===== src/rtl/qdec_arith_dec.sv =====
// CABAC arithmetic decoding engine: context, bypass and terminate bins fed from an RBSP byte stream,
// with a post-terminate raw-bit mode for trailing bits.
module qdec_arith_dec (
  input  logic       clk,
  input  logic       rst_n,
  input  logic       arithInit,
  input  logic       dec_run,
  output logic       dec_rdy,
  input  logic       EPMode,
  input  logic       term_mode,
  input  logic [6:0] ctxState,
  input  logic       mps,
  input  logic       ctxState_vld,
  output logic       ctxState_rdy,
  output logic [6:0] ctxStateUpdate,
  output logic       ctxStateUpdate_vld,
  input  logic       ctxStateUpdate_rdy,
  output logic       ruiBin,
  output logic       ruiBin_vld,
  output logic       ruiBin_bytealign,
  input  logic [7:0] bs_data,
  input  logic       bs_vld,
  output logic       bs_rdy
);

  localparam logic [1:0] S_IDLE    = 2'd0;
  localparam logic [1:0] S_LOAD    = 2'd1;
  localparam logic [1:0] S_RUN     = 2'd2;
  localparam logic [1:0] S_FLUSHED = 2'd3;

  // Row packed as {q0, q1, q2, q3}
  function automatic logic [31:0] lps_tab(input logic [5:0] p);
    logic [31:0] r;
    case (p)
      6'd0:  r = {8'd128, 8'd176, 8'd208, 8'd240};  6'd1:  r = {8'd128, 8'd167, 8'd197, 8'd227};
      6'd2:  r = {8'd128, 8'd158, 8'd187, 8'd216};  6'd3:  r = {8'd123, 8'd150, 8'd178, 8'd205};
      6'd4:  r = {8'd116, 8'd142, 8'd169, 8'd195};  6'd5:  r = {8'd111, 8'd135, 8'd160, 8'd185};
      6'd6:  r = {8'd105, 8'd128, 8'd152, 8'd175};  6'd7:  r = {8'd100, 8'd122, 8'd144, 8'd166};
      6'd8:  r = {8'd95,  8'd116, 8'd137, 8'd158};  6'd9:  r = {8'd90,  8'd110, 8'd130, 8'd150};
      6'd10: r = {8'd85,  8'd104, 8'd123, 8'd142};  6'd11: r = {8'd81,  8'd99,  8'd117, 8'd135};
      6'd12: r = {8'd77,  8'd94,  8'd111, 8'd128};  6'd13: r = {8'd73,  8'd89,  8'd105, 8'd122};
      6'd14: r = {8'd69,  8'd85,  8'd100, 8'd116};  6'd15: r = {8'd66,  8'd80,  8'd95,  8'd110};
      6'd16: r = {8'd62,  8'd76,  8'd90,  8'd104};  6'd17: r = {8'd59,  8'd72,  8'd86,  8'd99};
      6'd18: r = {8'd56,  8'd69,  8'd81,  8'd94};   6'd19: r = {8'd53,  8'd65,  8'd77,  8'd89};
      6'd20: r = {8'd51,  8'd62,  8'd73,  8'd85};   6'd21: r = {8'd48,  8'd59,  8'd69,  8'd80};
      6'd22: r = {8'd46,  8'd56,  8'd66,  8'd76};   6'd23: r = {8'd43,  8'd53,  8'd63,  8'd72};
      6'd24: r = {8'd41,  8'd50,  8'd59,  8'd69};   6'd25: r = {8'd39,  8'd48,  8'd56,  8'd65};
      6'd26: r = {8'd37,  8'd45,  8'd54,  8'd62};   6'd27: r = {8'd35,  8'd43,  8'd51,  8'd59};
      6'd28: r = {8'd33,  8'd41,  8'd48,  8'd56};   6'd29: r = {8'd32,  8'd39,  8'd46,  8'd53};
      6'd30: r = {8'd30,  8'd37,  8'd43,  8'd50};   6'd31: r = {8'd29,  8'd35,  8'd41,  8'd48};
      6'd32: r = {8'd27,  8'd33,  8'd39,  8'd45};   6'd33: r = {8'd26,  8'd31,  8'd37,  8'd43};
      6'd34: r = {8'd24,  8'd30,  8'd35,  8'd41};   6'd35: r = {8'd23,  8'd28,  8'd33,  8'd39};
      6'd36: r = {8'd22,  8'd27,  8'd32,  8'd37};   6'd37: r = {8'd21,  8'd26,  8'd30,  8'd35};
      6'd38: r = {8'd20,  8'd24,  8'd29,  8'd33};   6'd39: r = {8'd19,  8'd23,  8'd27,  8'd31};
      6'd40: r = {8'd18,  8'd22,  8'd26,  8'd30};   6'd41: r = {8'd17,  8'd21,  8'd25,  8'd28};
      6'd42: r = {8'd16,  8'd20,  8'd23,  8'd27};   6'd43: r = {8'd15,  8'd19,  8'd22,  8'd25};
      6'd44: r = {8'd14,  8'd18,  8'd21,  8'd24};   6'd45: r = {8'd14,  8'd17,  8'd20,  8'd23};
      6'd46: r = {8'd13,  8'd16,  8'd19,  8'd22};   6'd47: r = {8'd12,  8'd15,  8'd18,  8'd21};
      6'd48: r = {8'd12,  8'd14,  8'd17,  8'd20};   6'd49: r = {8'd11,  8'd14,  8'd16,  8'd19};
      6'd50: r = {8'd11,  8'd13,  8'd15,  8'd18};   6'd51: r = {8'd10,  8'd12,  8'd15,  8'd17};
      6'd52: r = {8'd10,  8'd12,  8'd14,  8'd16};   6'd53: r = {8'd9,   8'd11,  8'd13,  8'd15};
      6'd54: r = {8'd9,   8'd11,  8'd12,  8'd14};   6'd55: r = {8'd8,   8'd10,  8'd12,  8'd14};
      6'd56: r = {8'd8,   8'd9,   8'd11,  8'd13};   6'd57: r = {8'd7,   8'd9,   8'd11,  8'd12};
      6'd58: r = {8'd7,   8'd9,   8'd10,  8'd12};   6'd59: r = {8'd7,   8'd8,   8'd10,  8'd11};
      6'd60: r = {8'd6,   8'd8,   8'd9,   8'd11};   6'd61: r = {8'd6,   8'd7,   8'd9,   8'd10};
      default: r = {8'd6, 8'd7, 8'd8, 8'd9};
    endcase
    return r;
  endfunction

  function automatic logic [5:0] trans_lps(input logic [5:0] p);
    logic [5:0] t;
    case (p)
      6'd0, 6'd1:               t = 6'd0;
      6'd2:                     t = 6'd1;
      6'd3, 6'd4:               t = 6'd2;
      6'd5, 6'd6:               t = 6'd4;
      6'd7:                     t = 6'd5;
      6'd8:                     t = 6'd6;
      6'd9:                     t = 6'd7;
      6'd10:                    t = 6'd8;
      6'd11, 6'd12:             t = 6'd9;
      6'd13, 6'd14:             t = 6'd11;
      6'd15:                    t = 6'd12;
      6'd16, 6'd17:             t = 6'd13;
      6'd18, 6'd19:             t = 6'd15;
      6'd20, 6'd21:             t = 6'd16;
      6'd22, 6'd23:             t = 6'd18;
      6'd24, 6'd25:             t = 6'd19;
      6'd26, 6'd27:             t = 6'd21;
      6'd28, 6'd29:             t = 6'd22;
      6'd30:                    t = 6'd23;
      6'd31, 6'd32:             t = 6'd24;
      6'd33:                    t = 6'd25;
      6'd34, 6'd35:             t = 6'd26;
      6'd36, 6'd37:             t = 6'd27;
      6'd38:                    t = 6'd28;
      6'd39, 6'd40:             t = 6'd29;
      6'd41, 6'd42, 6'd43:      t = 6'd30;
      6'd44:                    t = 6'd31;
      6'd45, 6'd46:             t = 6'd32;
      6'd47, 6'd48, 6'd49:      t = 6'd33;
      6'd50, 6'd51:             t = 6'd34;
      6'd52, 6'd53, 6'd54:      t = 6'd35;
      6'd55, 6'd56, 6'd57:      t = 6'd36;
      6'd58, 6'd59, 6'd60:      t = 6'd37;
      default:                  t = 6'd38;
    endcase
    return t;
  endfunction

  function automatic logic [2:0] renorm_shift(input logic [8:0] r);
    logic [2:0] n;
    if (r[8])      n = 3'd0;
    else if (r[7]) n = 3'd1;
    else if (r[6]) n = 3'd2;
    else if (r[5]) n = 3'd3;
    else if (r[4]) n = 3'd4;
    else if (r[3]) n = 3'd5;
    else           n = 3'd6;
    return n;
  endfunction

  logic [1:0]  state, state_n;
  logic [15:0] bitbuf, bitbuf_n, buf_c;
  logic [4:0]  count, count_n, cnt_c;
  logic [2:0]  bitpos, bitpos_n;
  logic [8:0]  ivl_range, range_n, ivl_offset, offset_n;
  logic        flush_first, flush_first_n;
  logic        bin_n, align_n, bin_vld_n, upd_vld_n;
  logic [6:0]  upd_n;

  logic        stall, accept, take_byte, norm;
  logic [5:0]  p_eff, new_p;
  logic        new_mps;
  logic [31:0] lps_row;
  logic [7:0]  r_lps;
  logic [8:0]  r_mps, r_dec, o_dec;
  logic [9:0]  off2, byp_diff;
  logic [14:0] ren_tmp;
  logic [2:0]  rn;
  logic [3:0]  nsh;
  logic        unused_bit6;

  assign unused_bit6  = ctxState[6];
  assign stall        = ctxStateUpdate_vld & ~ctxStateUpdate_rdy;
  assign dec_rdy      = (state == S_RUN || state == S_FLUSHED) && !arithInit && count >= 5'd8 && !stall;
  assign ctxState_rdy = dec_rdy;
  assign bs_rdy       = (state != S_IDLE) && !arithInit && count <= 5'd8;
  assign accept       = dec_rdy & dec_run & (term_mode | EPMode | ctxState_vld);
  assign take_byte    = bs_vld & bs_rdy;
  assign p_eff        = (ctxState[5:0] > 6'd62) ? 6'd62 : ctxState[5:0];
  assign lps_row      = lps_tab(p_eff);
  assign r_mps        = ivl_range - {1'b0, r_lps};
  assign off2         = {ivl_offset, bitbuf[15]};
  assign byp_diff     = off2 - {1'b0, ivl_range};

  always_comb begin
    case (ivl_range[7:6])
      2'd0:    r_lps = lps_row[31:24];
      2'd1:    r_lps = lps_row[23:16];
      2'd2:    r_lps = lps_row[15:8];
      default: r_lps = lps_row[7:0];
    endcase
  end

  always_comb begin
    state_n       = state;
    range_n       = ivl_range;
    offset_n      = ivl_offset;
    bitpos_n      = bitpos;
    flush_first_n = flush_first;
    bin_n         = ruiBin;
    align_n       = ruiBin_bytealign;
    bin_vld_n     = 1'b0;
    upd_n         = ctxStateUpdate;
    upd_vld_n     = ctxStateUpdate_vld & ~ctxStateUpdate_rdy;
    nsh           = 4'd0;
    norm          = 1'b0;
    r_dec         = ivl_range;
    o_dec         = ivl_offset;
    new_p         = p_eff;
    new_mps       = mps;
    rn            = 3'd0;
    ren_tmp       = '0;

    case (state)
      S_LOAD: begin
        if (count >= 5'd9) begin
          offset_n = bitbuf[15:7];
          range_n  = 9'd510;
          nsh      = 4'd9;
          bitpos_n = bitpos + 3'd1;
          state_n  = S_RUN;
        end
      end
      S_RUN: begin
        if (accept) begin
          bin_vld_n = 1'b1;
          if (term_mode) begin
            r_dec = ivl_range - 9'd2;
            if (ivl_offset >= r_dec) begin
              bin_n         = 1'b1;
              range_n       = r_dec;
              state_n       = S_FLUSHED;
              flush_first_n = 1'b1;
            end else begin
              bin_n = 1'b0;
              norm  = 1'b1;
            end
          end else if (EPMode) begin
            nsh = 4'd1;
            if (off2 >= {1'b0, ivl_range}) begin
              bin_n    = 1'b1;
              offset_n = byp_diff[8:0];
            end else begin
              bin_n    = 1'b0;
              offset_n = off2[8:0];
            end
          end else begin
            if (ivl_offset >= r_mps) begin
              bin_n   = ~mps;
              o_dec   = ivl_offset - r_mps;
              r_dec   = {1'b0, r_lps};
              new_mps = mps ^ (p_eff == 6'd0);
              new_p   = trans_lps(p_eff);
            end else begin
              bin_n   = mps;
              r_dec   = r_mps;
              new_p   = (p_eff == 6'd62) ? 6'd62 : p_eff + 6'd1;
            end
            norm      = 1'b1;
            upd_n     = {new_p, new_mps};
            upd_vld_n = 1'b1;
          end
          // Renormalisation pulls up to 6 fresh bits from the top of the buffer in the decision cycle
          if (norm) begin
            rn       = renorm_shift(r_dec);
            range_n  = r_dec << rn;
            ren_tmp  = {o_dec, bitbuf[15:10]} >> (3'd6 - rn);
            offset_n = ren_tmp[8:0];
            nsh      = {1'b0, rn};
          end
          bitpos_n = bitpos + nsh[2:0];
          align_n  = (bitpos_n == 3'd0);
        end
      end
      S_FLUSHED: begin
        if (accept) begin
          bin_vld_n = 1'b1;
          if (flush_first) begin
            bin_n         = ivl_offset[0];
            align_n       = (bitpos == 3'd0);
            flush_first_n = 1'b0;
          end else begin
            bin_n    = bitbuf[15];
            nsh      = 4'd1;
            bitpos_n = bitpos + 3'd1;
            align_n  = (bitpos_n == 3'd0);
          end
        end
      end
      default: ;
    endcase

    // Consume first, then append the incoming byte directly below what remains
    buf_c    = bitbuf << nsh;
    cnt_c    = count - {1'b0, nsh};
    bitbuf_n = buf_c;
    count_n  = cnt_c;
    if (take_byte) begin
      bitbuf_n = buf_c | ({bs_data, 8'h00} >> cnt_c);
      count_n  = cnt_c + 5'd8;
    end

    if (arithInit) begin
      state_n       = S_LOAD;
      bitbuf_n      = '0;
      count_n       = '0;
      bitpos_n      = '0;
      flush_first_n = 1'b0;
      bin_vld_n     = 1'b0;
      upd_vld_n     = 1'b0;
    end
  end

  always_ff @(posedge clk) begin
    if (!rst_n) begin
      state              <= S_IDLE;
      bitbuf             <= '0;
      count              <= '0;
      bitpos             <= '0;
      ivl_range          <= '0;
      ivl_offset         <= '0;
      flush_first        <= 1'b0;
      ruiBin             <= 1'b0;
      ruiBin_vld         <= 1'b0;
      ruiBin_bytealign   <= 1'b0;
      ctxStateUpdate     <= '0;
      ctxStateUpdate_vld <= 1'b0;
    end else begin
      state              <= state_n;
      bitbuf             <= bitbuf_n;
      count              <= count_n;
      bitpos             <= bitpos_n;
      ivl_range          <= range_n;
      ivl_offset         <= offset_n;
      flush_first        <= flush_first_n;
      ruiBin             <= bin_n;
      ruiBin_vld         <= bin_vld_n;
      ruiBin_bytealign   <= align_n;
      ctxStateUpdate     <= upd_n;
      ctxStateUpdate_vld <= upd_vld_n;
    end
  end

endmodule


===== config.mk =====
export PLATFORM = asap7
export DESIGN_NAME = qdec_arith_dec
export DESIGN_NICKNAME = d
export VERILOG_FILES = /design/src/rtl/qdec_arith_dec.sv
export SDC_FILE = /design/constraint.sdc
export NUM_CORES = 1
export LEC_CHECK = 0
export BUFFER_PORTS_ARGS = -buffer_cell BUFx4_ASAP7_75t_R
export CAP_MARGIN = 10
export CORE_ASPECT_RATIO = 0.75
export CORE_MARGIN = 1
export CORE_UTILIZATION = 48
export CORNER = WC
export DETAILED_ROUTE_END_ITERATION = 6
export GPL_TIMING_DRIVEN = 0
export PLACE_DENSITY = 0.65
export SETUP_SLACK_MARGIN = 40.0
export SLEW_MARGIN = 20
export SYNTH_ARGS = -nofsm -noshare
export SYNTH_HDL_FRONTEND = slang
export SYNTH_SLANG_ARGS = --single-unit

===== constraint.sdc =====
# times in ps, capacitances in fF
create_clock -name clk -period 2540 [get_ports clk]
set_input_delay 508 -clock clk [delete_from_list [all_inputs] [get_ports clk]]
set_output_delay 508 -clock clk [all_outputs]
set_load 1 [all_outputs]

===== asap7_excerpts/config.mk =====
# Excerpt of asap7/config.mk
# The design's config.mk overrides what is set with ?=.
export DONT_USE_CELLS          = *x1p*_ASAP7* *xp*_ASAP7*
export DONT_USE_CELLS          += SDF* ICG*
export MIN_ROUTING_LAYER       ?= M2
export MIN_CLK_ROUTING_LAYER   ?= M4
export MAX_ROUTING_LAYER       ?= M7

===== asap7_excerpts/tech.lef =====
# Excerpt of asap7/lef/asap7_tech_1x_201209.lef
LAYER M1
  TYPE ROUTING ;
  DIRECTION VERTICAL ;
  PITCH 0.036 ;
  WIDTH 0.018 ;
END M1
LAYER M2
  TYPE ROUTING ;
  DIRECTION HORIZONTAL ;
  WIDTH 0.018 ;
  PITCH 0.045 0.036 ;
END M2
LAYER M3
  TYPE ROUTING ;
  DIRECTION VERTICAL ;
  PITCH 0.036 ;
  WIDTH 0.018 ;
END M3
LAYER M4
  TYPE ROUTING ;
  DIRECTION HORIZONTAL ;
  PITCH 0.048 ;
  WIDTH 0.024 ;
END M4
LAYER M5
  TYPE ROUTING ;
  DIRECTION VERTICAL ;
  PITCH 0.048 ;
  WIDTH 0.024 ;
END M5
LAYER M6
  TYPE ROUTING ;
  DIRECTION HORIZONTAL ;
  PITCH 0.064 ;
  WIDTH 0.032 ;
END M6
LAYER M7
  TYPE ROUTING ;
  DIRECTION VERTICAL ;
  PITCH 0.064 ;
  WIDTH 0.032 ;
  TYPE ROUTING ;
  DIRECTION VERTICAL ;
END M7
# Excerpt of asap7/lef/asap7sc7p5t_28_R_1x_220121a.lef
SITE asap7sc7p5t
  CLASS CORE ;
  SIZE 0.054 BY 0.270 ;
END asap7sc7p5t

===== asap7_excerpts/setRC.tcl =====
# Excerpt of asap7/setRC.tcl
# kohm/um and fF/um, for estimates until the routed wires are extracted.
set_layer_rc -layer M2 -resistance 4.62311E-02 -capacitance 1.84542E-01
set_layer_rc -layer M3 -resistance 3.63251E-02 -capacitance 1.53955E-01
set_layer_rc -layer M4 -resistance 2.03083E-02 -capacitance 1.89434E-01
set_layer_rc -layer M5 -resistance 1.93005E-02 -capacitance 1.71593E-01
set_layer_rc -layer M6 -resistance 1.18619E-02 -capacitance 1.76146E-01
set_layer_rc -layer M7 -resistance 1.25311E-02 -capacitance 1.47030E-01
set_wire_rc -signal -resistance 3.23151E-02 -capacitance 1.73323E-01
set_wire_rc -clock -resistance 5.13971E-02 -capacitance 1.44549E-01

===== asap7_excerpts/cells.lib =====
/* Parts of the Liberty data used for synthesis and timing (excerpt, values as in the source).
   Cells: for some kinds of gate, the type with the most total area after synthesis of run 1. It
   also covers part of the worst setup path after synthesis of run 1. Some of that path's arcs have
   their delay table, with only the index points near the path's slews and loads. Where several
   tables fit an arc's edges, the slowest sets its delay; tables that set no delay on this path are
   left out. The other tables are samples, cut to their first index points. All files have the units
   and conditions of the first. Everything else is left out. */
/* asap7/lib/NLDM/asap7sc7p5t_AO_RVT_SS_nldm_211120.lib.gz */
library (asap7sc7p5t_AO_RVT_SS_nldm_211120) {
  delay_model : table_lookup;
  capacitive_load_unit (1,ff);
  leakage_power_unit : "1pW";
  time_unit : "1ps";
  voltage_unit : "1V";
  nom_temperature : 100;
  nom_voltage : 0.63;
  operating_conditions (PVT_0P63V_100C) {
    process : 1;
    temperature : 100;
    voltage : 0.63;
  }
  power_lut_template (power_template_7x7_x1) {
    variable_1 : input_transition_time;
    variable_2 : total_output_net_capacitance;
  }
  cell (AO21x1_ASAP7_75t_R) {
    area : 0.08748;
    leakage_power () {
      value : 1595.57;
    }
    pin (Y) {
      direction : output;
      function : "(A1 * A2) + (B)";
      max_capacitance : 46.08;
      internal_power () {
        related_pin : "B";
        when : "(!A1 * !A2)";
        rise_power (power_template_7x7_x1) {
          index_1 ("5, 10");
          index_2 ("0.72, 1.44");
          values ( \
            "0.0825674, 0.085276", \
            "0.0801757, 0.0829891" \
          );
        }
      }
    }
    pin (A1) {
      direction : input;
      capacitance : 0.514506;
    }
    pin (A2) {
      direction : input;
      capacitance : 0.528252;
    }
    pin (B) {
      direction : input;
      capacitance : 0.529141;
    }
  }
}
/* asap7/lib/NLDM/asap7sc7p5t_INVBUF_RVT_SS_nldm_220122.lib.gz */
library (asap7sc7p5t_INVBUF_RVT_SS_nldm_211120) {
  lu_table_template (delay_template_7x7_x1) {
    variable_1 : input_net_transition;
    variable_2 : total_output_net_capacitance;
  }
  cell (BUFx4f_ASAP7_75t_R) {
    area : 0.11664;
    pin (Y) {
      direction : output;
      function : "A";
      max_capacitance : 184.32;
      timing () {
        related_pin : "A";
        timing_sense : positive_unate;
        timing_type : combinational;
        cell_fall (delay_template_7x7_x1) {
          index_1 ("10, 20, 40");
          index_2 ("2.88, 5.76, 11.52");
          values ( \
            "27.8293, 32.3854, 40.1994", \
            "31.4615, 36.0107, 43.8242", \
            "38.3985, 42.9951, 50.8029" \
          );
        }
      }
    }
    pin (A) {
      direction : input;
      capacitance : 0.948612;
    }
  }
  cell (INVx1_ASAP7_75t_R) {
    area : 0.04374;
    pin (Y) {
      direction : output;
      function : "!A";
      max_capacitance : 46.08;
      timing () {
        related_pin : "A";
        timing_sense : negative_unate;
        timing_type : combinational;
        cell_rise (delay_template_7x7_x1) {
          index_1 ("10, 20, 40");
          index_2 ("1.44, 2.88");
          values ( \
            "16.4251, 25.6911", \
            "20.0288, 29.3156", \
            "26.8262, 36.9058" \
          );
        }
      }
    }
    pin (A) {
      direction : input;
      capacitance : 0.578766;
    }
  }
}
/* asap7/lib/NLDM/asap7sc7p5t_OA_RVT_SS_nldm_211120.lib.gz */
library (asap7sc7p5t_OA_RVT_SS_nldm_211120) {
  cell (OA21x2_ASAP7_75t_R) {
    area : 0.10206;
    leakage_power () {
      value : 2495.68;
    }
    pin (Y) {
      direction : output;
      function : "(A1 * B) + (A2 * B)";
      max_capacitance : 92.16;
    }
    pin (A1) {
      direction : input;
      capacitance : 0.513005;
    }
    pin (A2) {
      direction : input;
      capacitance : 0.542924;
    }
    pin (B) {
      direction : input;
      capacitance : 0.531608;
    }
  }
}
/* asap7/lib/NLDM/asap7sc7p5t_SEQ_RVT_SS_nldm_220123.lib */
library (asap7sc7p5t_SEQ_RVT_SS_nldm_220123) {
  power_lut_template (passive_power_template_7x1) {
    variable_1 : input_transition_time;
  }
  cell (DFFHQNx1_ASAP7_75t_R) {
    area : 0.2916;
    leakage_power () {
      value : 3148.24;
    }
    pin (QN) {
      direction : output;
      function : "IQN";
      max_capacitance : 46.08;
    }
    pin (CLK) {
      direction : input;
      capacitance : 0.446638;
      internal_power () {
        when : "(!D * !QN)";
        fall_power (passive_power_template_7x1) {
          index_1 ("5, 10");
          values ( \
            "0.451302, 0.449199" \
          );
        }
      }
    }
    pin (D) {
      direction : input;
      capacitance : 0.524726;
    }
    ff (IQN,IQNN) {
      clocked_on : "CLK";
      next_state : "!D";
    }
  }
}
/* asap7/lib/NLDM/asap7sc7p5t_SIMPLE_RVT_SS_nldm_211120.lib.gz */
library (asap7sc7p5t_SIMPLE_RVT_SS_nldm_211120) {
  lu_table_template (delay_template_7x7_x1) {
    variable_1 : input_net_transition;
    variable_2 : total_output_net_capacitance;
  }
  cell (AND3x1_ASAP7_75t_R) {
    area : 0.08748;
    pin (Y) {
      direction : output;
      function : "(A * B * C)";
      max_capacitance : 46.08;
      timing () {
        related_pin : "C";
        timing_sense : positive_unate;
        timing_type : combinational;
        cell_fall (delay_template_7x7_x1) {
          index_1 ("40, 80");
          index_2 ("0.72, 1.44");
          values ( \
            "34.0864, 38.1808", \
            "43.0254, 47.39" \
          );
        }
      }
    }
    pin (A) {
      direction : input;
      capacitance : 0.548668;
    }
    pin (B) {
      direction : input;
      capacitance : 0.511133;
    }
    pin (C) {
      direction : input;
      capacitance : 0.510343;
    }
  }
  cell (FAx1_ASAP7_75t_R) {
    area : 0.20412;
    pin (CON) {
      direction : output;
      function : "(!A * !B) + (!A * !CI) + (!B * !CI)";
      max_capacitance : 46.08;
    }
    pin (SN) {
      direction : output;
      function : "(A * B * !CI) + (A * !B * CI) + (!A * B * CI) + (!A * !B * !CI)";
      max_capacitance : 46.08;
      timing () {
        related_pin : "CI";
        timing_sense : positive_unate;
        timing_type : combinational;
        when : "(A * !B)";
        cell_rise (delay_template_7x7_x1) {
          index_1 ("20, 40");
          index_2 ("1.44, 2.88");
          values ( \
            "74.9133, 114.693", \
            "81.4707, 121.712" \
          );
        }
      }
    }
    pin (A) {
      direction : input;
      capacitance : 1.68142;
    }
    pin (B) {
      direction : input;
      capacitance : 1.83977;
    }
    pin (CI) {
      direction : input;
      capacitance : 1.3961;
    }
  }
  cell (OR3x1_ASAP7_75t_R) {
    area : 0.08748;
    pin (Y) {
      direction : output;
      function : "(A) + (B) + (C)";
      max_capacitance : 46.08;
      timing () {
        related_pin : "A";
        timing_sense : positive_unate;
        timing_type : combinational;
        cell_fall (delay_template_7x7_x1) {
          index_1 ("20, 40");
          index_2 ("0.72, 1.44");
          values ( \
            "43.2267, 48.7517", \
            "48.7704, 54.2611" \
          );
        }
      }
    }
    pin (A) {
      direction : input;
      capacitance : 0.549179;
    }
    pin (B) {
      direction : input;
      capacitance : 0.510903;
    }
    pin (C) {
      direction : input;
      capacitance : 0.511424;
    }
  }
}

# --- Use of the excerpt's cells after synthesis of run 1 ---
synth_cell_usage:
  columns: ["cell_type", "n", "area_um2"]
  rows:
  - ["DFFHQNx1", 56, 16.330]
  - ["AO21x1", 147, 12.860]
  - ["OA21x2", 125, 12.758]
  - ["OR3x1", 79, 6.911]
  - ["AND3x1", 71, 6.211]
  - ["INVx1", 71, 3.106]
  - ["FAx1", 10, 2.041]
  - ["BUFx4f", 3, 0.350]
  - ["other types (42)", 859, 96.053]
  - ["total", 1421, 156.618]

# --- Cell delays on the worst setup path before layout of run 1 ---
# OpenSTA, ideal clock, no wires.
synth_launch:
  path_kind: "in2reg"
  port_arrival_ps: 508.0
synth_arcs:
  columns: ["cell_type", "pins", "edges", "input_transition_ps", "fanout", "load_fF", "arc_delay_ps"]
  rows:
  - ["BUFx3", "A->Y", "fall->fall", 0.0, 7, 5.48, 31.7]
  - ["BUFx4f", "A->Y", "fall->fall", 25.5, 10, 6.02, 38.3]
  - ["BUFx2", "A->Y", "fall->fall", 22.4, 10, 5.61, 45.9]
  - ["OR3x1", "A->Y", "fall->fall", 34.8, 1, 0.36, 44.6]
  - ["OA211x2", "B->Y", "fall->fall", 15.4, 1, 0.46, 51.9]
  - ["OA22x2", "B1->Y", "fall->fall", 19.5, 1, 0.53, 39.7]
  - ["AO21x1", "A2->Y", "fall->fall", 14.5, 3, 2.69, 42.5]
  - ["OR2x2", "A->Y", "fall->fall", 33.9, 1, 0.58, 39.7]
  - ["INVx1", "A->Y", "fall->rise", 13.5, 2, 2.29, 23.1]
  - ["FAx1", "B->SN", "rise->rise", 36.5, 4, 3.70, 142.2]
  - ["INVx1", "A->Y", "rise->fall", 182.6, 2, 0.90, 37.3]
  - ["AND3x1", "C->Y", "fall->fall", 44.5, 1, 0.45, 33.6]
  - ["(+10 left out)", null, null, null, null, null, null]
  - ["NAND3x2", "C->Y", "fall->rise", 43.4, 3, 1.99, 36.4]
  - ["OA211x2", "A1->Y", "rise->rise", 39.1, 4, 2.57, 53.3]
  - ["OR2x2", "B->Y", "rise->rise", 30.9, 1, 0.51, 31.2]
  - ["BUFx2", "A->Y", "rise->rise", 11.3, 2, 2.88, 32.1]
  - ["MAJx2", "B->Y", "rise->rise", 26.5, 1, 0.88, 39.7]
  - ["MAJx2", "C->Y", "rise->rise", 17.4, 1, 1.39, 36.4]
  - ["FAx1", "CI->SN", "rise->rise", 20.2, 3, 1.91, 87.9]
  - ["NOR2x1", "A->Y", "rise->fall", 110.6, 8, 3.65, 61.6]
  - ["AND2x2", "A->Y", "fall->fall", 64.9, 6, 2.80, 54.5]
  - ["AO32x1", "A3->Y", "fall->fall", 23.4, 2, 1.00, 51.4]
  - ["AO222x2", "A2->Y", "fall->fall", 21.4, 1, 0.54, 65.7]
  - ["OA21x2", "A2->Y", "fall->fall", 20.5, 1, 0.52, 37.0]
synth_capture:
  t_arrival_ps: 2140.9
  required_time_ps: 2530.8
  setup_slack_ps: 389.9

==> load_flow_metrics.sql, run 1 <==
INSERT INTO impl_metrics (metric_group, metric, value, unit) VALUES
('yosys', 'syn_avg_cell_area', '0.110', 'um2'),
('critical_path', 'cp_common_cell', 'AO32x1', ''),
('power_and_ir_drop', 'finalPower', '0.0000671', 'W'),
('floorplan', 'placeable_area', '320', 'um2'),
('critical_path', 'worst-path-buf-inv', '7', ''),
('clock_tree', 'cts_post_setup_buffers_inserted', '0', ''),
('yosys', 'seq_area_frac_synth', '0.104', ''),
('floorplan', 'num_rows', '57', ''),
('global_route', 'gr-total-overflow', '0', ''),
('detailed_routing', 'routed_wire_length_per_instance', '3.26', 'um'),
('yosys', 'synthCells', '1421', ''),
('critical_path', 'worst_path_largest_cell_delay', '159', 'ps'),
('clock_tree', 'ctsHtreeMaxLevel', '2', ''),
('power_and_ir_drop', 'p_leak', '2300', 'nW'),
('floorplan', 'dieHeight', '17.6', 'um'),
('clock_tree', 'cts_buffer_depth', '2', ''),
('status', 'outcome', 'completed', ''),
('placement', 'place_inst', '1567', ''),
('sta', 'final_period_minus_worst_setup_slack', '2282', 'ps'),
('flow_run', 'maxCapViolations', '0', ''),
('clock_tree', 'total_cts_buffers', '5', ''),
('critical_path', 'type_of_element_launching_the_critical_path', 'primary input', ''),
('yosys', 'ys_ff_latch', '56', ''),
('power_and_ir_drop', 'pwr_density_cell', '408', 'nW/um2'),
('yosys', 'postSynthNetCount', '1456', ''),
('sta', 'final-max-slew-violation-count', '0', ''),
('critical_path', 'worst-setup-path-type', 'in2reg', ''),
('clock_tree', 'clock_transition_at_the_registers_of_the_reported_paths', '53', 'ps'),
('detailed_routing', 'post_drt_antenna_nets', '0', ''),
('placement', 'dpl.hpwl', '3980', 'um'),
('sta', 'fin_skew', '9.38', 'ps'),
('yosys', 'synth_top_flop_cell', 'DFFHQNx1', ''),
('placement', 'globalplace.congestion', '0.734', ''),
('power_and_ir_drop', 'power.ir.vdd_worst', '0.248', 'mV'),
('sta', 'max-slew-margin-rel', '0.338', ''),
('yosys', 'post-synth-top-area-fraction', '0.104', ''),
('detailed_routing', 'drt_pre_antenna_iters', '4', ''),
('detailed_routing', 'vias_per_cell', '9.75', ''),
('detailed_routing', 'vias', '15361', ''),
('placement', 'io_buffer_count', '32', ''),
('finish', 'area_growth_syn_to_layout', '5.04', '%'),
('finish', 'final_layout_size_suffix_gt1_frac', '0.439', ''),
('detailed_routing', 'totalWireLength', '5130', 'um'),
('floorplan', 'initial_core_util', '0.489', ''),
('sta', 'rsz0062_at_grt', 'no', ''),
('sta', 'tightestPinTransition', '212', 'ps'),
('clock_tree', 'postCtsResizedCells', '0', ''),
('global_route', 'grt_first_pass_wirelength', '7530', 'um'),
('critical_path', 'critical_path.top_delay_family', 'compound AO/OA/AOI/OAI gates', ''),
('critical_path', 'path_depth', '34', ''),
('sta', 'setup_viol', '0', ''),
('critical_path', 'worst_path_max_delay_cell', 'FAx1', ''),
('sta', 'fin_crit_sh', '0.898', ''),
('yosys', 'total_standard_cell_area_after_synthesis', '157', 'um2'),
('clock_tree', 'clock_tree_from_tritoncts', 'done', ''),
('clock_tree', 'clk_latency', '96', 'ps'),
('critical_path', 'cp.arrival', '2377', 'ps'),
('critical_path', 'worst-r2r-setup-slack', '630', 'ps'),
('floorplan', 'die-area', '403', 'um2'),
('yosys', 'ys_warn_count', '1', ''),
('finish', 'design.final.nets', '1495', ''),
('floorplan', 'fp.dieW', '22.9', 'um'),
('critical_path', 'critical_path_peak_fanout', '10', ''),
('floorplan', 'io-pin-count', '39', ''),
('global_route', 'gr-usage-all-layers', '0.149', ''),
('min_path', 'path_class_of_the_lowest_slack_min_delay_path', 'reg2reg', ''),
('sta', 'fmax', '438', 'MHz'),
('critical_path', 'cp-end-kind', 'flop', ''),
('yosys', 'synthTopCellsByArea', 'DFFHQNx1 (10%), AO21x1 (8.2%), OA21x2 (8.1%)', ''),
('detailed_routing', 'drc_errors', '0', ''),
('critical_path', 'timing.critical_path.required', '2636', 'ps');
-- layout make-up --
cell class / count / area, um2 / area share
clock inverters: 3 / 0.787 / 0.00479
inverters: 75 / 3.34 / 0.0203
plain buffers: 124 / 10.4 / 0.0633
flip-flops and latches: 56 / 16.3 / 0.0993
multi-input cells: 1166 / 127 / 0.769
repair buffers: 32 / 3.27 / 0.0199
well taps: 114 / 3.32 / 0.0202
clock buffers: 5 / 0.510 / 0.00310
-- synth_stat cells, types with 22 or more instances --
library cell,instances
AO32x1,33
OAI21x1,32
NOR2x1,42
OR3x1,79
AO21x1,147
DFFHQNx1,56
AOI21x1,28
OR2x2,39
BUFx3,22
OA21x2,125
AND3x1,71
AO221x1,47
OA211x2,66
XNOR2x2,42
MAJx2,24
BUFx2,88
NAND2x1,97
INVx1,71
AND2x2,134
-- per-stage QoR --
step / hold slack, ps / area [um2] / utilization / setup WS, ps
6_report: 107 / 165 / 0.514 / 258
5_1_grt: 116 / 165 / 0.514 / 208
4_1_cts: 109 / 165 / 0.514 / 287
3_5_place_dp: 108 / 163 / 0.510 / 187
3_3_place_gp: 107 / 163 / 0.510 / 187
2_1_floorplan: 101 / 157 / - / 390
-- flip-flops by register name (all words and copies together), names as in the netlist, 2 cells and up --
name and flops:
bitbuf 16, count 5, ivl_offset 9, bitpos 3
state 2, ctxStateUpdate 7, ivl_range 9
-- cell usage in the layout, fill, tap and decap left out, types with 5 or more instances in the layout --
cell        n
XNOR2x2    42
AOI21x1    28
OAI21x1    32
DFFHQNx1   56
AO21x1    147
AOI211x1   12
AO32x1     33
AOI221x1   16
OA211x2    66
AND4x1     18
FAx1       10
OA21x2    125
NOR2x1     42
OA31x2      5
OR3x1      79
AND2x2    134
AO31x2      6
BUFx2      88
OR2x2      39
MAJx2      24
BUFx4      37
AND3x1     71
BUFx6f     10
NAND2x1    97
OR4x1      14
NOR3x1      9
BUFx3      22
AOI22x1     8
INVx1      71
AO221x1    47
AO22x1     18
-- report_power, final --
| part | leakage (nW) | total (W) | switching, W | internal (W) |
|---|---|---|---|---|
| logic | 2140 | 0.0000344 | 0.0000181 | 0.0000142 |
| registers | 141 | 0.0000207 | 0.0000000921 | 0.0000205 |
| clock network | 14.6 | 0.0000120 | 0.00000832 | 0.00000367 |
| total | 2300 | 0.0000671 | 0.0000265 | 0.0000383 |
-- layer usage --
layer | routed length (um) | vias to the layer above | GRT usage
M1 | - | 5298 | -
M4 | 1080 | 198 | 0.0801
M6 | 31 | 0 | 0.00197
M5 | 79 | 43 | 0.00913
M2 | 1870 | 8032 | 0.383
M3 | 2060 | 1790 | 0.255
M7 | 0 | - | 0
-- worst paths after layout --
path,start,to
worst max-delay path,ctxState[0],bitbuf[5]
worst min-delay path,flush_first,flush_first
worst max register to register,ivl_range[7],bitbuf[5]
worst min register to register,flush_first,flush_first
-- logic make-up after synthesis --
family	count (synthesis)	synth area share
buffers and inverters	199	0.0878
and+or+nand+nor	515	0.300
xor gates and xnor gates	49	0.0505
DFF	56	0.104
AOI/OAI and AO/OA	568	0.425
adders and majority gates	34	0.0331
No activity file was read; power rests on OpenSTA's default activity.
==> run 2: changes to the inputs <==
--- a/config.mk
+++ b/config.mk
@@ -7,7 +7,7 @@
 export LEC_CHECK = 0
 export BUFFER_PORTS_ARGS = -buffer_cell BUFx4_ASAP7_75t_R
 export CAP_MARGIN = 10
-export CORE_ASPECT_RATIO = 0.75
+export CORE_ASPECT_RATIO = 1.1
 export CORE_MARGIN = 1
 export CORE_UTILIZATION = 48
 export CORNER = WC
@@ -15,7 +15,6 @@
 export GPL_TIMING_DRIVEN = 0
 export PLACE_DENSITY = 0.65
 export SETUP_SLACK_MARGIN = 40.0
-export SLEW_MARGIN = 20
 export SYNTH_ARGS = -nofsm -noshare
 export SYNTH_HDL_FRONTEND = slang
 export SYNTH_SLANG_ARGS = --single-unit
==> load_flow_metrics.sql, run 2 (synthesized netlist as in run 1, its figures left out) <==
INSERT INTO impl_metrics (metric_group, metric, value, unit) VALUES
('status', 'outcome', 'completed', ''),
('clock_tree', 'ctsHtreeMaxLevel', '2', ''),
('finish', 'final_layout_size_suffix_gt1_frac', '0.439', ''),
('floorplan', 'dieHeight', '20.9', 'um'),
('critical_path', 'crit-reg2reg-launch', 'ivl_range[7]', ''),
('min_path', 'worstHoldStart', 'flush_first', ''),
('critical_path', 'critical_path_peak_fanout', '10', ''),
('critical_path', 'worst-setup-path-type', 'in2reg', ''),
('detailed_routing', 'vias_per_cell', '9.30', ''),
('clock_tree', 'clock_transition_at_the_registers_of_the_reported_paths', '55', 'ps'),
('critical_path', 'timing.critical_path.to', 'bitbuf[5]', ''),
('sta', 'fin_skew', '7.92', 'ps'),
('clock_tree', 'cts_post_setup_buffers_inserted', '0', ''),
('detailed_routing', 'detailedRoute.firstIterationViolations', '511', ''),
('finish', 'nFillCells', '1799', ''),
('finish', 'registers.top_by_ff_count', 'bitbuf', ''),
('detailed_routing', 'drt_pre_antenna_iters', '6', ''),
('sta', 'final-max-slew-violation-count', '0', ''),
('finish', 'layout_top_registers', 'bitbuf x16, ivl_offset x9, ivl_range x9', ''),
('clock_tree', 'total_cts_buffers', '5', ''),
('global_route', 'grt_max_degree', '21', ''),
('global_route', 'grt_pass1_vias', '12977', ''),
('sta', 'setup_tns', '0', 'ps'),
('critical_path', 'type_of_element_launching_the_critical_path', 'primary input', ''),
('critical_path', 'cp.arrival', '2375', 'ps'),
('clock_tree', 'postCtsResizedCells', '0', ''),
('clock_tree', 'clock_sinks', '56', ''),
('finish', 'antennaDiodeCount', '0', ''),
('sta', 'fin_crit_sh', '0.898', ''),
('critical_path', 'worst_path_largest_cell_delay', '168', 'ps'),
('finish', 'layout.cells.most_common', 'AO21x1', ''),
('finish', 'most-common-layout-cells', 'AO21x1 (147), AND2x2 (134), OA21x2 (125)', ''),
('detailed_routing', 'm3WireLength', '2550', 'um'),
('clock_tree', 'clock_tree_from_tritoncts', 'done', ''),
('critical_path', 'worst_r2r_path_depth', '30', ''),
('floorplan', 'die-area', '403', 'um2'),
('finish', 'final_core_utilization', '0.516', ''),
('sta', 'final_period_minus_worst_setup_slack', '2280', 'ps'),
('power_and_ir_drop', 'finalPower', '0.0000668', 'W'),
('sta', 'setup_viol', '0', ''),
('global_route', 'gr-usage-all-layers', '0.144', ''),
('detailed_routing', 'drc_errors', '0', ''),
('floorplan', 'initial_core_util', '0.490', ''),
('sta', 'max-slew-margin-rel', '0.295', ''),
('placement', 'dpl.hpwl', '3900', 'um'),
('floorplan', 'io-pin-count', '39', ''),
('clock_tree', 'ctsRootBufferMaster', 'BUFx4', ''),
('finish', 'design.final.nets', '1495', ''),
('power_and_ir_drop', 'p_leak', '2300', 'nW'),
('finish', 'area_growth_syn_to_layout', '5.33', '%'),
('detailed_routing', 'routed_wire_length_per_instance', '3.09', 'um'),
('sta', 'tightestPinTransition', '226', 'ps'),
('clock_tree', 'cts_buffer_depth', '2', ''),
('critical_path', 'crit_path_start', 'ctxState[0]', ''),
('critical_path', 'cp-end-kind', 'flop', ''),
('floorplan', 'num_rows', '69', ''),
('placement', 'globalplace.congestion', '0.727', ''),
('flow_run', 'maxCapViolations', '0', ''),
('critical_path', 'worst-r2r-setup-slack', '632', 'ps'),
('finish', 'seq_area', '16.3', 'um2'),
('critical_path', 'timing.critical_path.required', '2635', 'ps'),
('clock_tree', 'postCtsHoldBufs', '0', ''),
('sta', 'rsz0062_at_grt', 'no', ''),
('power_and_ir_drop', 'pwr_density_cell', '405', 'nW/um2'),
('sta', 'fmax', '439', 'MHz'),
('min_path', 'path_class_of_the_lowest_slack_min_delay_path', 'reg2reg', ''),
('placement', 'io_buffer_count', '32', ''),
('finish', 'final_area', '165', 'um2'),
('min_path', 'min_delay_path_depth', '1', ''),
('placement', 'dpl-instance-area', '164', 'um2'),
('floorplan', 'fp.dieW', '19.2', 'um'),
('critical_path', 'worst_path_max_delay_cell', 'FAx1', ''),
('detailed_routing', 'm2_length', '1550', 'um'),
('detailed_routing', 'post_drt_antenna_nets', '0', ''),
('sta', 'timing.final.hold_violations', '0', ''),
('power_and_ir_drop', 'power.ir.vdd_worst', '0.250', 'mV'),
('global_route', 'grt_first_pass_wirelength', '7250', 'um'),
('critical_path', 'rr_endpoint', 'bitbuf[5]', ''),
('global_route', 'gr-total-overflow', '0', ''),
('detailed_routing', 'wl_m4', '578', 'um'),
('finish', 'largest_register_ff_count', '16', ''),
('finish', 'multi_input_comb_area', '127', 'um2'),
('detailed_routing', 'vias', '14872', ''),
('detailed_routing', 'totalWireLength', '4940', 'um'),
('floorplan', 'placeable_area', '320', 'um2'),
('clock_tree', 'clk_latency', '96', 'ps');
==> run 2: cell types whose count changed in the layout (fill, tap and decap cells not counted) <==
cell	previous run	this run
CKINVDCx8	0	1
INVx6	1	2
CKINVDCx6p67	1	0
CKINVDCx5p33	1	0
==> run 2: layout make-up <==
cell class / count / area share
multi-input combinational: 1166 / 0.767
sequential: 56 / 0.0990
buffer: 124 / 0.0631
tap: 138 / 0.0244
inverter: 75 / 0.0202
timing repair buffer: 32 / 0.0198
clock inverter: 3 / 0.00336
clock buffer: 5 / 0.00309
==> run 2: worst min path at each step <==
stage,end
after CTS,flush_first
final,flush_first
after detailed placement,flush_first
after floorplan,flush_first
after global routing,flush_first
after global placement,flush_first
==> run 2: power by group <==
part / total [W] / switching (W) / leakage (nW) / internal (W)
combinational: 0.0000339 / 0.0000176 / 2140 / 0.0000142
clock: 0.0000121 / 0.00000842 / 15.3 / 0.00000369
sequential: 0.0000207 / 0.0000000862 / 141 / 0.0000205
total: 0.0000668 / 0.0000262 / 2300 / 0.0000383
==> run 2: critical path: cells and delay by family <==
kind | cells | cell delay [ps]
AOI/OAI and AO/OA | 13 | 693
adders and majority gates | 4 | 361
and+or+nand+nor | 7 | 332
buffers and inverters | 8 | 401
xor gates and xnor gates | 1 | 67
==> run 2: stage by stage <==
step / cells / setup WS [ps] / hold slack [ps]
after floorplan: 1421 / 390 / 101
after global placement: 1591 / 183 / 106
after detailed placement: 1591 / 181 / 107
after CTS: 1599 / 281 / 107
after global routing: 1599 / 210 / 114
final: 1599 / 260 / 108
==> run 2: layer usage <==
| layer | GRT usage | share of wire | vias up |
|---|---|---|---|
| M1 | - | - | 5296 |
| M2 | 0.300 | 0.31 | 7954 |
| M3 | 0.321 | 0.52 | 1358 |
| M4 | 0.0247 | 0.12 | 256 |
| M5 | 0.0474 | 0.052 | 6 |
| M6 | 0 | 0.00020 | 2 |
| M7 | 0.00169 | 0.0012 | - |
==> run 3: changes to the inputs <==
--- a/config.mk
+++ b/config.mk
@@ -7,14 +7,17 @@
 export LEC_CHECK = 0
 export BUFFER_PORTS_ARGS = -buffer_cell BUFx4_ASAP7_75t_R
 export CAP_MARGIN = 10
+export CELL_PAD_IN_SITES_DETAIL_PLACEMENT = 2
+export CELL_PAD_IN_SITES_GLOBAL_PLACEMENT = 2
 export CORE_ASPECT_RATIO = 1.1
 export CORE_MARGIN = 1
-export CORE_UTILIZATION = 48
+export CORE_UTILIZATION = 41
 export CORNER = WC
 export DETAILED_ROUTE_END_ITERATION = 6
 export GPL_TIMING_DRIVEN = 0
-export PLACE_DENSITY = 0.65
+export PLACE_DENSITY = 0.83
 export SETUP_SLACK_MARGIN = 40.0
+export SKIP_LAST_GASP = 1
 export SYNTH_ARGS = -nofsm -noshare
 export SYNTH_HDL_FRONTEND = slang
 export SYNTH_SLANG_ARGS = --single-unit
==> load_flow_metrics.sql, run 3 (synthesized netlist as in run 1, its figures left out) <==
INSERT INTO impl_metrics (metric_group, metric, value, unit) VALUES
('detailed_routing', 'vias_per_cell', '9.27', ''),
('finish', 'registers.top_by_ff_count', 'bitbuf', ''),
('flow_run', 'maxCapViolations', '0', ''),
('floorplan', 'num_rows', '75', ''),
('sta', 'final_critical_path_setup_slack', '240', 'ps'),
('finish', 'final_area', '166', 'um2'),
('global_route', 'global_route.peak_usage_layer', 'M3', ''),
('global_route', 'gr-usage-all-layers', '0.144', ''),
('clock_tree', 'clock_sinks', '56', ''),
('detailed_routing', 'drc_errors', '0', ''),
('detailed_routing', 'detailedRoute.firstIterationViolations', '356', ''),
('finish', 'layout_top_registers', 'bitbuf x16, ivl_offset x9, ivl_range x9', ''),
('clock_tree', 'cts_post_setup_buffers_inserted', '0', ''),
('critical_path', 'crit_path_start', 'ctxState[0]', ''),
('global_route', 'grt_max_degree', '20', ''),
('clock_tree', 'total_cts_buffers', '5', ''),
('clock_tree', 'postCtsHoldBufs', '0', ''),
('finish', 'final_core_utilization', '0.440', ''),
('clock_tree', 'clock_tree_from_tritoncts', 'done', ''),
('sta', 'setup_tns', '0', 'ps'),
('critical_path', 'critical_path.top_delay_family', 'compound AO/OA/AOI/OAI gates', ''),
('critical_path', 'path_depth', '33', ''),
('floorplan', 'dieHeight', '22.5', 'um'),
('sta', 'timing.final.hold_violations', '0', ''),
('power_and_ir_drop', 'pwr_density_cell', '424', 'nW/um2'),
('critical_path', 'timing.critical_path.to', 'bitbuf[5]', ''),
('sta', 'fin_skew', '9.48', 'ps'),
('floorplan', 'io-pin-count', '39', ''),
('floorplan', 'die-area', '464', 'um2'),
('critical_path', 'crit-reg2reg-launch', 'ivl_range[7]', ''),
('global_route', 'gr-total-overflow', '0', ''),
('critical_path', 'worst-setup-path-type', 'in2reg', ''),
('detailed_routing', 'totalWireLength', '5720', 'um'),
('critical_path', 'worst-path-buf-inv', '8', ''),
('critical_path', 'cp-end-kind', 'flop', ''),
('global_route', 'groute.layer.m3.usage', '0.338', ''),
('placement', 'dpl.hpwl', '4510', 'um'),
('critical_path', 'type_of_element_launching_the_critical_path', 'primary input', ''),
('clock_tree', 'ctsRootBufferMaster', 'BUFx4', ''),
('sta', 'rsz0062_at_grt', 'no', ''),
('global_route', 'grt.m2_usage', '0.299', ''),
('finish', 'area_growth_syn_to_layout', '5.76', '%'),
('clock_tree', 'postCtsResizedCells', '0', ''),
('floorplan', 'fp.dieW', '20.6', 'um'),
('status', 'outcome', 'completed', ''),
('finish', 'final_layout_size_suffix_gt1_frac', '0.439', ''),
('critical_path', 'worst_r2r_path_depth', '30', ''),
('sta', 'final_period_minus_worst_setup_slack', '2300', 'ps'),
('finish', 'largest_register_ff_count', '16', ''),
('global_route', 'gr-usage-m4', '0.0162', ''),
('sta', 'fmax', '435', 'MHz'),
('critical_path', 'critical_path_peak_fanout', '10', ''),
('sta', 'fin_crit_sh', '0.906', ''),
('min_path', 'path_class_of_the_lowest_slack_min_delay_path', 'reg2reg', ''),
('clock_tree', 'cts_buffer_depth', '2', ''),
('placement', 'io_buffer_count', '32', ''),
('critical_path', 'worst_path_max_delay_cell', 'FAx1', ''),
('critical_path', 'worst_path_largest_cell_delay', '167', 'ps'),
('clock_tree', 'ctsHtreeMaxLevel', '2', ''),
('detailed_routing', 'routed_wire_length_per_instance', '3.55', 'um'),
('placement', 'dpl-instance-area', '164', 'um2'),
('finish', 'design.final.nets', '1495', ''),
('power_and_ir_drop', 'p_leak', '2300', 'nW'),
('min_path', 'worstHoldStart', 'flush_first', ''),
('global_route', 'grt_first_pass_wirelength', '8280', 'um'),
('clock_tree', 'clk_latency', '98', 'ps'),
('sta', 'setup_viol', '0', ''),
('sta', 'max-slew-margin-rel', '0.292', ''),
('detailed_routing', 'vias', '14941', ''),
('floorplan', 'initial_core_util', '0.416', ''),
('finish', 'layout.cells.most_common', 'AO21x1', ''),
('sta', 'tightestPinTransition', '227', 'ps'),
('critical_path', 'rr_endpoint', 'bitbuf[5]', ''),
('power_and_ir_drop', 'power.ir.vdd_worst', '0.241', 'mV'),
('global_route', 'grt_pass1_vias', '13829', ''),
('finish', 'most-common-layout-cells', 'AO21x1 (147), AND2x2 (134), OA21x2 (125)', ''),
('placement', 'pre_cts_setup_slack', '160', 'ps'),
('sta', 'final-max-slew-violation-count', '0', ''),
('finish', 'nFillCells', '2561', ''),
('detailed_routing', 'drt_pre_antenna_iters', '6', ''),
('clock_tree', 'clock_transition_at_the_registers_of_the_reported_paths', '56', 'ps'),
('critical_path', 'cp.arrival', '2397', 'ps'),
('placement', 'globalplace.congestion', '0.660', ''),
('detailed_routing', 'post_drt_antenna_nets', '0', ''),
('critical_path', 'timing.critical_path.required', '2637', 'ps'),
('critical_path', 'worst-r2r-setup-slack', '618', 'ps'),
('floorplan', 'placeable_area', '376', 'um2'),
('finish', 'antennaDiodeCount', '0', '');
==> run 3: cell count changes in the layout (fill, tap and decap cells not counted) <==
cell	previous run	this run
BUFx24	0	1
CKINVDCx5p33	0	1
CKINVDCx8	1	0
INVx6	2	1
==> run 3: area by class of cell <==
cell class | instances | area [um2] | area share
multi-input combinational | 1166 | 127 | 0.764
sequential | 56 | 16.3 | 0.0986
clock buffer | 6 | 0.948 | 0.00572
buffer | 124 | 10.4 | 0.0628
inverter | 75 | 3.34 | 0.0202
timing repair buffer | 32 | 3.27 | 0.0197
clock inverter | 2 | 0.437 | 0.00264
tap | 150 | 4.37 | 0.0264
==> run 3: worst register-to-register path: cells and delay by family, from the launching register on <==
kind	cells	stage delay (ps)
compound gates	13	712
fa+ha+maj	4	361
buf+inv	4	246
flops	1	118
simple gates	9	485
==> run 3: power by group <==
| part | internal (W) | total, W | switching (W) |
|---|---|---|---|
| sequential | 0.0000205 | 0.0000207 | 0.0000000949 |
| clock | 0.00000644 | 0.0000149 | 0.00000848 |
| combinational | 0.0000142 | 0.0000346 | 0.0000183 |
==> run 3: worst min-delay path by stage <==
stage	slack (ps)	to	cells after the start
detailed placement	110	flush_first	1
global route	119	flush_first	1
finish	113	flush_first	1
global placement	106	flush_first	1
CTS	111	flush_first	1
floorplan	101	flush_first	1
==> run 3: layer usage <==
layer,vias up,routed length [um]
M1,5299,-
M7,-,0
M3,1035,3110
M2,8433,1950
M4,170,450
M6,0,3
M5,4,202
==> run 3: stage by stage <==
step | hold WS (ps) | power, W | instances
finish | 113 | 0.0000702 | 1611
detailed placement | 110 | 0.0000555 | 1603
global route | 119 | 0.0000717 | 1611
CTS | 111 | 0.0000696 | 1611
global placement | 106 | 0.0000552 | 1603
floorplan | 101 | 0.0000497 | 1421
